===== config.mk =====
export PLATFORM = asap7
export DESIGN_NAME = io_port_periph_flat
export DESIGN_NICKNAME = d
export VERILOG_FILES = /design/src/rtl/io_port_periph_pkg.sv /design/src/rtl/io_port_periph_if.sv /design/src/rtl/io_port_periph_sync_fifo.sv /design/src/rtl/io_port_periph.sv /design/src/flat_wrapper.sv
export SDC_FILE = /design/constraint.sdc
export NUM_CORES = 1
export LEC_CHECK = 0
export ABC_AREA = 1
export BUFFER_PORTS_ARGS = -buffer_cell BUFx2_ASAP7_75t_R
export CORE_UTILIZATION = 40
export CORNER = TC
export CTS_BUF_LIST = BUFx8_ASAP7_75t_R
export CTS_CLUSTER_SIZE = 24
export DETAILED_ROUTE_END_ITERATION = 8
export GPL_ROUTABILITY_DRIVEN = 0
export PLACE_DENSITY = 0.59
export SLEW_MARGIN = 25
export SYNTH_ARGS = -nofsm -noshare
export SYNTH_HDL_FRONTEND = slang
export SYNTH_SLANG_ARGS = --single-unit

===== constraint.sdc =====
# times in ps, capacitances in fF
create_clock -name clk -period 440 [get_ports clk]
set_input_delay 66 -clock clk [delete_from_list [all_inputs] [get_ports clk]]
set_output_delay 66 -clock clk [all_outputs]
set_load 0.5 [all_outputs]

===== src/rtl/io_port_periph_pkg.sv =====
// Shared CPU-side definitions for the I/O port peripheral: port width,
// FIFO depth defaults, pointer sizing and the sticky error flag bundle.
package io_port_periph_pkg;

  localparam int CPU_DW     = 8;
  localparam int FIFO_DEPTH = 4;

  // Sticky error flags kept by the peripheral.
  typedef struct packed {
    logic in_underflow;
    logic out_overflow;
  } err_flags_t;

  // Read/write pointer width for a power-of-two FIFO depth.
  function automatic int ptr_w(input int depth);
    return (depth > 1) ? $clog2(depth) : 1;
  endfunction

endpackage


===== src/rtl/io_port_periph_if.sv =====
// Bus bundle between the host side, the CPU port side and the I/O peripheral.
// The slave modport is the peripheral's view, master is the environment's.
interface io_port_periph_if import io_port_periph_pkg::*; #(
  parameter int DW = CPU_DW
);

  logic [DW-1:0] host_in_data;
  logic          host_in_valid;
  logic          host_in_ready;
  logic [DW-1:0] cpu_i_port;
  logic          cpu_in_rd;
  logic [DW-1:0] cpu_o_port;
  logic          cpu_out_wr;
  logic [DW-1:0] host_out_data;
  logic          host_out_valid;
  logic          host_out_ready;
  logic          int_en;
  logic          cpu_int_sig;
  logic          clr_flags;
  logic          in_underflow;
  logic          out_overflow;

  modport slave (
    input  host_in_data, host_in_valid, cpu_in_rd, cpu_o_port, cpu_out_wr,
           host_out_ready, int_en, clr_flags,
    output host_in_ready, cpu_i_port, host_out_data, host_out_valid,
           cpu_int_sig, in_underflow, out_overflow
  );

  modport master (
    output host_in_data, host_in_valid, cpu_in_rd, cpu_o_port, cpu_out_wr,
           host_out_ready, int_en, clr_flags,
    input  host_in_ready, cpu_i_port, host_out_data, host_out_valid,
           cpu_int_sig, in_underflow, out_overflow
  );

endinterface


===== src/rtl/io_port_periph_sync_fifo.sv =====
// Synchronous FIFO with a combinational head. Pops on empty are ignored;
// a push while full is accepted only when a pop frees the slot in the
// same edge. The head reads as zero while the FIFO is empty.
module sync_fifo import io_port_periph_pkg::*; #(
  parameter int DW    = CPU_DW,
  parameter int DEPTH = FIFO_DEPTH
) (
  input  logic          clk,
  input  logic          rstn,
  input  logic          push_i,
  input  logic          pop_i,
  input  logic [DW-1:0] wdata_i,
  output logic          full_o,
  output logic          empty_o,
  output logic [DW-1:0] head_o
);

  localparam int PW = ptr_w(DEPTH);
  localparam int CW = PW + 1;

  logic [DW-1:0] mem_q [DEPTH];
  logic [PW-1:0] wr_ptr_q, wr_ptr_d;
  logic [PW-1:0] rd_ptr_q, rd_ptr_d;
  logic [CW-1:0] cnt_q, cnt_d;
  logic          do_push, do_pop;

  assign empty_o = (cnt_q == '0);
  assign full_o  = (cnt_q == CW'(DEPTH));
  assign do_pop  = pop_i && !empty_o;
  assign do_push = push_i && (!full_o || do_pop);
  assign head_o  = empty_o ? '0 : mem_q[rd_ptr_q];

  // Next pointers wrap naturally because DEPTH is a power of two.
  always_comb begin
    wr_ptr_d = wr_ptr_q;
    rd_ptr_d = rd_ptr_q;
    cnt_d    = cnt_q;
    if (do_push) wr_ptr_d = wr_ptr_q + PW'(1);
    if (do_pop)  rd_ptr_d = rd_ptr_q + PW'(1);
    case ({do_push, do_pop})
      2'b10:   cnt_d = cnt_q + CW'(1);
      2'b01:   cnt_d = cnt_q - CW'(1);
      default: cnt_d = cnt_q;
    endcase
  end

  // Pointer and occupancy state; reset empties the FIFO.
  always_ff @(posedge clk) begin
    if (!rstn) begin
      wr_ptr_q <= '0;
      rd_ptr_q <= '0;
      cnt_q    <= '0;
    end else begin
      wr_ptr_q <= wr_ptr_d;
      rd_ptr_q <= rd_ptr_d;
      cnt_q    <= cnt_d;
    end
  end

  // Storage array, written on accepted pushes only; never reset.
  always_ff @(posedge clk) begin
    if (do_push) mem_q[wr_ptr_q] <= wdata_i;
  end

endmodule


===== src/rtl/io_port_periph.sv =====
// I/O port peripheral: an input FIFO feeding CPU IN instructions, an output
// FIFO capturing CPU OUT instructions, an edge-triggered interrupt on the
// input FIFO becoming non-empty, and sticky underflow/overflow flags.
module io_port_periph import io_port_periph_pkg::*; #(
  parameter int DW    = CPU_DW,
  parameter int DEPTH = FIFO_DEPTH
) (
  input  logic             clk,
  input  logic             rstn,
  io_port_periph_if.slave  bus
);

  logic       in_full, in_empty, in_push;
  logic       out_full, out_empty;
  logic       int_q, int_d;
  err_flags_t flags_q, flags_d;

  assign in_push = bus.host_in_valid && !in_full;

  sync_fifo #(.DW(DW), .DEPTH(DEPTH)) u_in_fifo (
    .clk     (clk),
    .rstn    (rstn),
    .push_i  (in_push),
    .pop_i   (bus.cpu_in_rd),
    .wdata_i (bus.host_in_data),
    .full_o  (in_full),
    .empty_o (in_empty),
    .head_o  (bus.cpu_i_port)
  );

  // A write into a full output FIFO lands only if the host pops the same
  // edge; the FIFO itself resolves that case.
  sync_fifo #(.DW(DW), .DEPTH(DEPTH)) u_out_fifo (
    .clk     (clk),
    .rstn    (rstn),
    .push_i  (bus.cpu_out_wr),
    .pop_i   (bus.host_out_ready),
    .wdata_i (bus.cpu_o_port),
    .full_o  (out_full),
    .empty_o (out_empty),
    .head_o  (bus.host_out_data)
  );

  assign bus.host_in_ready  = !in_full;
  assign bus.host_out_valid = !out_empty;
  assign bus.cpu_int_sig    = int_q;
  assign bus.in_underflow   = flags_q.in_underflow;
  assign bus.out_overflow   = flags_q.out_overflow;

  // Interrupt event and sticky flags; a new error wins over clr_flags.
  always_comb begin
    int_d = bus.int_en && in_empty && in_push;
    flags_d.in_underflow = (bus.cpu_in_rd && in_empty) ||
                           (flags_q.in_underflow && !bus.clr_flags);
    flags_d.out_overflow = (bus.cpu_out_wr && out_full && !bus.host_out_ready) ||
                           (flags_q.out_overflow && !bus.clr_flags);
  end

  // Registered interrupt pulse and flags, cleared by reset.
  always_ff @(posedge clk) begin
    if (!rstn) begin
      int_q   <= 1'b0;
      flags_q <= '0;
    end else begin
      int_q   <= int_d;
      flags_q <= flags_d;
    end
  end

endmodule


===== src/flat_wrapper.sv =====
// flat-port wrapper written by rule: the top's interface ports become plain ports
module io_port_periph_flat import io_port_periph_pkg::*;
#(
  parameter int DW    = CPU_DW,
  parameter int DEPTH = FIFO_DEPTH
)
  (clk, rstn, bus_host_in_data, bus_host_in_valid, bus_cpu_in_rd, bus_cpu_o_port, bus_cpu_out_wr, bus_host_out_ready, bus_int_en, bus_clr_flags, bus_host_in_ready, bus_cpu_i_port, bus_host_out_data, bus_host_out_valid, bus_cpu_int_sig, bus_in_underflow, bus_out_overflow);
  io_port_periph_if #(.DW(DW)) bus_i ();
  input  logic clk;
  input  logic rstn;
  input wire logic [$bits(bus_i.host_in_data)-1:0] bus_host_in_data;
  input wire logic [$bits(bus_i.host_in_valid)-1:0] bus_host_in_valid;
  input wire logic [$bits(bus_i.cpu_in_rd)-1:0] bus_cpu_in_rd;
  input wire logic [$bits(bus_i.cpu_o_port)-1:0] bus_cpu_o_port;
  input wire logic [$bits(bus_i.cpu_out_wr)-1:0] bus_cpu_out_wr;
  input wire logic [$bits(bus_i.host_out_ready)-1:0] bus_host_out_ready;
  input wire logic [$bits(bus_i.int_en)-1:0] bus_int_en;
  input wire logic [$bits(bus_i.clr_flags)-1:0] bus_clr_flags;
  output wire logic [$bits(bus_i.host_in_ready)-1:0] bus_host_in_ready;
  output wire logic [$bits(bus_i.cpu_i_port)-1:0] bus_cpu_i_port;
  output wire logic [$bits(bus_i.host_out_data)-1:0] bus_host_out_data;
  output wire logic [$bits(bus_i.host_out_valid)-1:0] bus_host_out_valid;
  output wire logic [$bits(bus_i.cpu_int_sig)-1:0] bus_cpu_int_sig;
  output wire logic [$bits(bus_i.in_underflow)-1:0] bus_in_underflow;
  output wire logic [$bits(bus_i.out_overflow)-1:0] bus_out_overflow;
  assign bus_i.host_in_data = bus_host_in_data;
  assign bus_i.host_in_valid = bus_host_in_valid;
  assign bus_i.cpu_in_rd = bus_cpu_in_rd;
  assign bus_i.cpu_o_port = bus_cpu_o_port;
  assign bus_i.cpu_out_wr = bus_cpu_out_wr;
  assign bus_i.host_out_ready = bus_host_out_ready;
  assign bus_i.int_en = bus_int_en;
  assign bus_i.clr_flags = bus_clr_flags;
  assign bus_host_in_ready = bus_i.host_in_ready;
  assign bus_cpu_i_port = bus_i.cpu_i_port;
  assign bus_host_out_data = bus_i.host_out_data;
  assign bus_host_out_valid = bus_i.host_out_valid;
  assign bus_cpu_int_sig = bus_i.cpu_int_sig;
  assign bus_in_underflow = bus_i.in_underflow;
  assign bus_out_overflow = bus_i.out_overflow;
  io_port_periph #(.DW(DW), .DEPTH(DEPTH)) u_core (.clk(clk), .rstn(rstn), .bus(bus_i));
endmodule

==> flow_metrics.env, run 1 <==
export IMPL_peakVddDrop_v=0.00261
export IMPL_critPathMostFrequentCell="AO21x1"
export IMPL_worstSetupPathType="flip-flop to output port"
export IMPL_final_layout_size_suffix_gt1_share_pct=22.2
export IMPL_fin_skew_ps=3.83
export IMPL_synth_top_cell_by_area="DFFHQNx1"
export IMPL_synth_area_per_cell_sq_um=0.129
export IMPL_diodes=0
export IMPL_hold_ws_ps=28.3
export IMPL_synth_area_top_cells="DFFHQNx1 42%, AO21x1 12%, OAI21x1 8.8%, NAND2x1 6.6%, INVx1 4.4%"
export IMPL_path_cells="BUFx3, INVx1, AO21x1, AO21x1, AOI21x1, BUFx2"
export IMPL_tritoncts="done"
export IMPL_cp_arrival_ps=299
export IMPL_core_sq_um=144
export IMPL_hpwl_um=689
export IMPL_powerDensity_nw_per_um2=13700
export IMPL_synth_most_common_cell="DFFHQNx1"
export IMPL_start_util_pct=41.2
export IMPL_cp_max_fo=17
export IMPL_critPathTopFamily="buffers and inverters"
export IMPL_die_w_um=14.2
export IMPL_power_leakage_uw=0.0516
export IMPL_grt_pass1_vias=3618
export IMPL_clock_fmax_ghz=2.74
export IMPL_io_buffer_count=44
export IMPL_cts_sinks=85
export IMPL_num_rows=44
export IMPL_syn_inst=461
export IMPL_cts_root_buf="BUFx8"
export IMPL_synthArstFlopShare_pct=0
export IMPL_final_net_count=520
export IMPL_path_buf_inv=3
export IMPL_use_m2_pct=14.6
export IMPL_yosys_area_top_type_share_pct=41.7
export IMPL_post_cts_setup_buffers=0
export IMPL_ys_ff_latch=85
export IMPL_io_pins=45
export IMPL_worst_pin_slew_ps=188
export IMPL_slew_headroom_pct=41.2
export IMPL_vias=3671
export IMPL_place_ws_ps=121
export IMPL_grt_pass1_wl_um=1630
export IMPL_layout_worst_path_cycle_share_pct=83.1
export IMPL_synthTopCellsByCount="85 x DFFHQNx1, 83 x AO21x1, 60 x INVx1"
export IMPL_use_m3_pct=12.3
export IMPL_critPathCaptureType="output port"
export IMPL_synth_nets=485
export IMPL_ant_nets=0
export IMPL_wirelength_um=985
export IMPL_synth_flop_cell="DFFHQNx1"
export IMPL_total_power_uw=885
export IMPL_cp_required_ps=374
export IMPL_htreeDepth=3
export IMPL_first_pass_iters=3
export IMPL_dieArea_sq_um=201
export IMPL_rsz0062_at_grt="no"
export IMPL_cts_hold_buf=0
export IMPL_syn2layout_area_growth_pct=8.90
export IMPL_top_usage_layer="M2"
export IMPL_cp_slowest_cell="INVx1"
export IMPL_synth_seq_area_share_pct=41.7
export IMPL_numCtsBuffers=9
export IMPL_r2r_setup_slack_ps=120
export IMPL_clk_pin_slew_ps=18
export IMPL_drc=0
export IMPL_hold_path_class="input port to flip-flop"
export IMPL_grt_overflow=0
export IMPL_min_period_ps=365
export IMPL_dieHeight_um=14.2
export IMPL_slew_violations=0
export IMPL_grtUsageTotal_pct=6.51
export IMPL_global_route_usage_m4_pct=2.25
export IMPL_grt_max_degree=18
export IMPL_yosysWarnings=1
export IMPL_drv_cap=0
export IMPL_finalHoldViolations=0
export IMPL_wl_per_cell_um=1.67
export IMPL_post_cts_resized=0
export IMPL_worstSetupStartpointType="flip-flop"
export IMPL_status="finished clean"
export IMPL_drtIter0Drc=57
export IMPL_synth_cell_types=25
export IMPL_netlist_area_sq_um=59.4
export IMPL_routed_via_density=6.23
export IMPL_timing_final_ws_setup_ps=74.5
export IMPL_tns_ps=0
export IMPL_cp_slowest_stage_delay_ps=56
export IMPL_cts_buffer_depth=2
export IMPL_insertion_delay_ps=55
export IMPL_setup_viol=0
-- layout by cell type, fill, tap and decap left out, drive strengths merged, types with 10 or more instances in the layout --
cell,n
OA21,22
DFFHQN,85
NOR2,30
INV,69
OR3,10
AO21,83
BUF,56
NAND2,56
AOI21,22
OAI21,45
-- per-stage QoR --
stage	util (%)	std cells	instance area (sq um)
2_1_floorplan	-	461	59.4
3_3_place_gp	43.3	573	62.5
3_5_place_dp	43.3	573	62.5
4_1_cts	44.8	589	64.7
5_1_grt	44.8	589	64.7
6_report	44.8	589	64.7
-- routing by layer --
| metal | routed length (um) | vias up |
|---|---|---|
| M1 | - | 1569 |
| M2 | 424 | 1956 |
| M3 | 462 | 105 |
| M4 | 58 | 41 |
| M5 | 40 | 0 |
| M6 | 0 | 0 |
| M7 | 0 | - |
-- flip-flops by register name, indices dropped and copies added (netlist names), named ones only --
name                        cells
u_core.u_out_fifo.wr_ptr_q      2
u_core.u_in_fifo.cnt_q          3
u_core.u_out_fifo.mem_q        32
u_core.u_out_fifo.rd_ptr_q      2
u_core.u_out_fifo.cnt_q         3
u_core.u_in_fifo.wr_ptr_q       2
u_core.bus.in_underflow         1
u_core.u_in_fifo.rd_ptr_q       2
u_core.bus.cpu_int_sig          1
u_core.u_in_fifo.mem_q         32
u_core.bus.out_overflow         1
-- worst paths after layout --
| path | startpoint | cells after the start | end |
|---|---|---|---|
| max | flip-flop | 6 | bus_cpu_i_port[0] |
| min | bus_int_en | 2 | u_core.bus.cpu_int_sig$_SDFF_PN0_ |
| max reg2reg | u_core.u_out_fifo.cnt_q[0]$_SDFFE_PN0P_ | 5 | u_core.u_out_fifo.mem_q[2][4]$_DFFE_PP_ |
| min reg2reg | u_core.u_in_fifo.mem_q[0][1]$_DFFE_PP_ | 2 | u_core.u_in_fifo.mem_q[0][1]$_DFFE_PP_ |
-- report_power, final --
group	internal [uW]	switching, uW	total (uW)
logic	152	166	318
registers	351	48.8	400
clock network	77.5	88.8	166
total	581	304	885
-- layout make-up --
type	instances	area, sq um
inverter	62	2.76
multi-input combinational	291	29.0
clock inverter	7	0.612
sequential	85	24.8
tap	88	2.57
fill	756	79.6
timing repair buffer	47	3.47
clock buffer	9	1.57
-- logic make-up (layout without fill, tap and decap cells) --
group           count (synthesis)  count (layout)  share of synthesized area (%)
compound gates                173             173                           29.3
flops                          85              85                           41.7
xor+xnor                        3               3                          0.809
buf+inv                        85             125                           9.57
simple gates                  115             115                           18.6
No activity file was read; power rests on OpenSTA's default activity.
==> run 2, diff against run 1 <==
ABC_AREA = 0   (was 1)
PLACE_DENSITY = 0.61   (was 0.59)
clock period = 330 ps   (was 440 ps; I/O delays follow)
==> run 2 against run 1 <==
  * Combinational power decreased by 35%
  * Setup slack got worse by 57 ps
  * Power increased by 0.56%
  * Clock power increased by 33%
  * Register-to-register slack got worse by 58 ps
  * Die area decreased by 0.46%
  * First-iteration DRC count increased by 30%
  * Critical path depth decreased by 2
  * Sequential share of layout area increased by 0.057 points
  * Clock skew decreased by 0.21 ps
  * Count of clock-buffer cells in the layout increased by 1
  * Largest power group unchanged
==> flow_metrics.env, run 2 <==
export IMPL_final_common_cell="DFFHQNx1"
export IMPL_io_pins=45
export IMPL_dp_cells=583
export IMPL_layout_worst_path_cycle_share_pct=94.5
export IMPL_setup_viol=0
export IMPL_tritoncts="done"
export IMPL_start_util_pct=41.1
export IMPL_powerDensity_nw_per_um2=13800
export IMPL_first_pass_iters=3
export IMPL_synth_compound_area_share_pct=24.5
export IMPL_synth_cell_types=29
export IMPL_top_regs="u_core.u_in_fifo.mem_q (32), u_core.u_out_fifo.mem_q (32)"
export IMPL_cp_slowest_stage_delay_ps=82
export IMPL_dieHeight_um=14.2
export IMPL_status="finished clean"
export IMPL_worstSetupPathType="flip-flop to output port"
export IMPL_final_cells=599
export IMPL_final_layout_size_suffix_gt1_share_pct=32.7
export IMPL_vias=3929
export IMPL_cts_hold_buf=0
export IMPL_worstSetupStartpointType="flip-flop"
export IMPL_synth_fa_ha_area_share_pct=0
export IMPL_htreeDepth=3
export IMPL_wl_m3_um=477
export IMPL_syn2layout_area_growth_pct=9.40
export IMPL_synth_area_top_cells="DFFHQNx1 42%, OA211x2 7.9%, AO21x1 7.5%, AND3x1 7.4%, NAND2x1 7.3%"
export IMPL_grt_pass1_vias=3745
export IMPL_peakVddDrop_v=0.00312
export IMPL_post_cts_resized=0
export IMPL_ys_ff_latch=85
export IMPL_fin_skew_ps=3.62
export IMPL_slew_headroom_pct=53.6
export IMPL_grt_max_degree=33
export IMPL_routed_via_density=6.56
export IMPL_yosys_area_top_type_share_pct=41.9
export IMPL_synth_most_common_cell="DFFHQNx1"
export IMPL_power_leakage_uw=0.0551
export IMPL_rsz0062_at_grt="no"
export IMPL_synth_seq_area_share_pct=41.9
export IMPL_tns_ps=0
export IMPL_hpwl_um=747
export IMPL_synth_nets=499
export IMPL_drtIter0Drc=74
export IMPL_slew_violations=0
export IMPL_die_w_um=14.2
export IMPL_top_layer="M5"
export IMPL_drv_cap=0
export IMPL_numCtsBuffers=9
export IMPL_synth_simple_area_share_pct=22.2
export IMPL_grtUsageTotal_pct=6.78
export IMPL_finalHoldViolations=0
export IMPL_grt_overflow=0
export IMPL_num_rows=44
export IMPL_synth_comb_area_leader="compound AO/OA/AOI/OAI gates"
export IMPL_m4WireLength_um=72
export IMPL_syn_inst=475
export IMPL_path_cells="NAND2x2, OR2x2, OA21x2, BUFx2"
export IMPL_cts_sinks=85
export IMPL_cp_arrival_ps=262
export IMPL_grt_pass1_wl_um=1730
export IMPL_clock_fmax_ghz=3.21
export IMPL_ant_nets=0
export IMPL_cp_max_fo=9
export IMPL_synth_top_cell_by_area="DFFHQNx1"
export IMPL_drc=0
export IMPL_dieArea_sq_um=200
export IMPL_drt_m2_wl_um=460
export IMPL_layout_common_cells="84 x DFFHQNx1, 69 x INVx1, 51 x AO21x1"
export IMPL_cp_slowest_cell="DFFHQNx1"
export IMPL_final_net_count=530
export IMPL_critPathCaptureType="output port"
export IMPL_wl_per_cell_um=1.74
export IMPL_synth_area_per_cell_sq_um=0.124
export IMPL_min_period_ps=312
export IMPL_synthXorXnorAreaFrac_pct=1.36
export IMPL_cts_buffer_depth=2
export IMPL_core_sq_um=144
export IMPL_synthTopCellsByCount="85 x DFFHQNx1, 69 x INVx1, 51 x AO21x1"
export IMPL_cp_required_ps=281
export IMPL_insertion_delay_ps=55
export IMPL_clk_pin_slew_ps=18
export IMPL_cts_root_buf="BUFx8"
export IMPL_synthArstFlopShare_pct=0
export IMPL_diodes=0
export IMPL_post_cts_setup_buffers=0
export IMPL_wirelength_um=1040
export IMPL_yosysWarnings=1
export IMPL_place_ws_ps=59.2
export IMPL_timing_final_ws_setup_ps=18.0
export IMPL_netlist_area_sq_um=59.1
export IMPL_worst_pin_slew_ps=148
export IMPL_io_buffer_count=44
export IMPL_hold_path_class="input port to flip-flop"
export IMPL_synth_flop_cell="DFFHQNx1"
export IMPL_total_power_uw=890
[run 2: metal layers]
layer | GRT usage, % | up-vias
M7 | 0 | -
M1 | - | 1645
M5 | 2.54 | 0
M3 | 12.6 | 155
M2 | 16.0 | 2097
M6 | 0 | 0
M4 | 2.16 | 32
[run 2: final timing paths]
check / slack (ps) / end / cells past startpoint / start
max: 18 / bus_cpu_i_port[3] / 4 / u_core.u_in_fifo.cnt_q[0]$_SDFFE_PN0P_
min: 11 / u_core.bus.cpu_int_sig$_SDFF_PN0_ / 2 / bus_int_en
max reg2reg: 62 / u_core.u_out_fifo.mem_q[3][5]$_DFFE_PP_ / 3 / u_core.u_out_fifo.wr_ptr_q[1]$_SDFFE_PN0P_
min reg2reg: 65 / u_core.u_in_fifo.mem_q[2][0]$_DFFE_PP_ / 2 / u_core.u_in_fifo.mem_q[2][0]$_DFFE_PP_
[run 2: cell type report]
cell class,count,area [sq um]
well taps,88,2.57
inverters,69,3.02
fillers,775,79.0
clock buffers,10,1.75
multi-input cells,292,28.4
repair buffers,49,3.65
clock inverters,6,0.452
flip-flops and latches,85,24.8
[run 2: cells by family after synthesis]
kind of cell,count (synthesis)
compound gates,140
xor+xnor,5
buf+inv,98
flops,85
simple gates,147
[run 2: metrics by stage]
step	util, %	hold slack [ps]	area, sq um
3_5_place_dp	43.5	65.2	62.5
2_1_floorplan	-	51.6	59.1
3_3_place_gp	43.5	65.1	62.5
6_report	45.0	11.2	64.7
5_1_grt	45.0	8.93	64.7
4_1_cts	45.0	9.60	64.7
[run 2: worst max-delay path, delay by kind of cell (launching register included)]
kind / cells / cell delay (ps)
flops: 1 / 82
simple gates: 2 / 78
compound gates: 1 / 28
buf+inv: 1 / 18
[run 2: where the power goes]
group	internal, uW	switching, uW
registers	420	40.7
logic	117	90.8
clock network	110	111
==> run 3, diff against run 2 <==
CORE_ASPECT_RATIO = 0.6   (was unset)
==> run 3 against run 2 <==
  * Worst hold slack improved by 0.72 ps
  * Setup slack worse by 5.3 ps
  * Final area down 0.68%
  * Global-route usage decreased by 0.13 points
  * Core utilization shrank 0.32 points
  * Sequential cell count unchanged
  * Largest cell class unchanged
==> flow_metrics.env, run 3 (same netlist as run 2, synthesis figures left out) <==
export IMPL_grt_overflow=0
export IMPL_powerDensity_nw_per_um2=13900
export IMPL_drc=0
export IMPL_routed_via_density=6.85
export IMPL_worst_pin_slew_ps=164
export IMPL_wirelength_um=1110
export IMPL_finalHoldViolations=0
export IMPL_tritoncts="done"
export IMPL_final_net_count=532
export IMPL_drt_m2_wl_um=552
export IMPL_start_util_pct=41.1
export IMPL_min_period_ps=317
export IMPL_first_pass_iters=4
export IMPL_post_route_util_pct=44.7
export IMPL_vias=3981
export IMPL_dieHeight_um=11.4
export IMPL_hpwl_um=806
export IMPL_drv_cap=0
export IMPL_final_layout_size_suffix_gt1_share_pct=32.7
export IMPL_setup_viol=0
export IMPL_critPathCaptureType="output port"
export IMPL_peakVddDrop_v=0.00313
export IMPL_cts_hold_buf=0
export IMPL_grt_max_degree=33
export IMPL_top_regs="u_core.u_in_fifo.mem_q (32), u_core.u_out_fifo.mem_q (32)"
export IMPL_fin_skew_ps=3.89
export IMPL_core_sq_um=144
export IMPL_cp_max_fo=32
export IMPL_cp_arrival_ps=268
export IMPL_post_cts_resized=0
export IMPL_ant_nets=0
export IMPL_dp_cells=565
export IMPL_numCtsBuffers=9
export IMPL_final_cells=581
export IMPL_post_cts_setup_buffers=0
export IMPL_m4WireLength_um=97
export IMPL_cts_sinks=85
export IMPL_grt_pass1_wl_um=1740
export IMPL_dieArea_sq_um=202
export IMPL_cts_root_buf="BUFx8"
export IMPL_final_common_cell="DFFHQNx1"
export IMPL_clk_pin_slew_ps=17
export IMPL_tns_ps=0
export IMPL_slew_violations=0
export IMPL_worstSetupPathType="flip-flop to output port"
export IMPL_cp_required_ps=281
export IMPL_layout_common_cells="85 x DFFHQNx1, 69 x INVx1, 51 x AO21x1"
export IMPL_fillers=723
export IMPL_clock_fmax_ghz=3.15
export IMPL_die_w_um=17.7
export IMPL_wl_m3_um=430
export IMPL_hold_path_class="input port to flip-flop"
export IMPL_drtIter0Drc=113
export IMPL_worstSetupStartpointType="flip-flop"
export IMPL_cts_buffer_depth=2
export IMPL_layout_worst_path_cycle_share_pct=96.2
export IMPL_insertion_delay_ps=55
export IMPL_status="finished clean"
export IMPL_grt_pass1_vias=3488
export IMPL_slew_headroom_pct=48.9
export IMPL_rsz0062_at_grt="no"
export IMPL_syn2layout_area_growth_pct=8.66
export IMPL_io_buffer_count=44
export IMPL_grtUsageTotal_pct=6.66
export IMPL_num_rows=34
export IMPL_diodes=0
export IMPL_htreeDepth=3
export IMPL_io_pins=45
export IMPL_power_leakage_uw=0.0554
export IMPL_total_power_uw=891
export IMPL_wl_per_cell_um=1.92
-- run 3: cell types whose count changed in the layout (fill, tap and decap cells not counted) --
cell and delta:
INVx3 -2, DFFHQNx2 -1, BUFx3 +2, BUFx8 -1, DFFHQNx1 +1, INVx5 +3
-- run 3: critical path, stage by stage (launching register included) --
cell	delay, ps
DFFHQNx1	51
BUFx3	51
NAND2x1	15
OA211x2	39
OA21x2	26
BUFx2	19
-- run 3: report_power, final --
group / internal, uW / total (uW) / switching (uW)
Clock: 103 / 221 / 117
Combinational: 118 / 210 / 92.4
Sequential: 419 / 460 / 40.4
-- run 3: routing by layer --
layer | vias to the layer above | part of all wire, % | track usage [%]
M3 | 191 | 39 | 10.2
M6 | 0 | 0 | 0
M2 | 2100 | 50 | 18.4
M1 | 1649 | - | -
M7 | - | 0 | 0
M5 | 0 | 3.1 | 2.02
M4 | 41 | 8.7 | 2.39
-- run 3: per-stage QoR --
| stage | setup slack, ps | hold WS, ps | instance area [sq um] |
|---|---|---|---|
| finish | 12.7 | 12.0 | 64.2 |
| global route | 1.68 | 10.5 | 64.2 |
| CTS | 12.7 | 11.3 | 64.2 |
| detailed placement | 65.2 | 64.8 | 62.1 |
| global placement | 69.8 | 64.9 | 62.1 |
| floorplan | 102 | 51.6 | 59.1 |
-- run 3: layout make-up --
class | count | area [sq um] | area share [%]
tap | 68 | 1.98 | 3.09
clock buffer | 9 | 1.57 | 2.45
clock inverter | 7 | 0.612 | 0.953
multi-input combinational | 292 | 28.4 | 44.3
sequential | 85 | 24.8 | 38.6
timing repair buffer | 51 | 3.82 | 5.95
inverter | 69 | 3.02 | 4.70
-- run 3: worst paths after layout --
check | startpoint | endpoint | slack, ps | cells past startpoint
min reg2reg | u_core.u_out_fifo.mem_q[2][3]$_DFFE_PP_ | u_core.u_out_fifo.mem_q[2][3]$_DFFE_PP_ | 65 | 2
max | flip-flop | bus_cpu_i_port[0] | 13 | 5
max reg2reg | u_core.u_out_fifo.cnt_q[1]$_SDFFE_PN0P_ | u_core.u_out_fifo.mem_q[1][0]$_DFFE_PP_ | 63 | 4
min | bus_int_en | u_core.bus.cpu_int_sig$_SDFF_PN0_ | 12 | 2
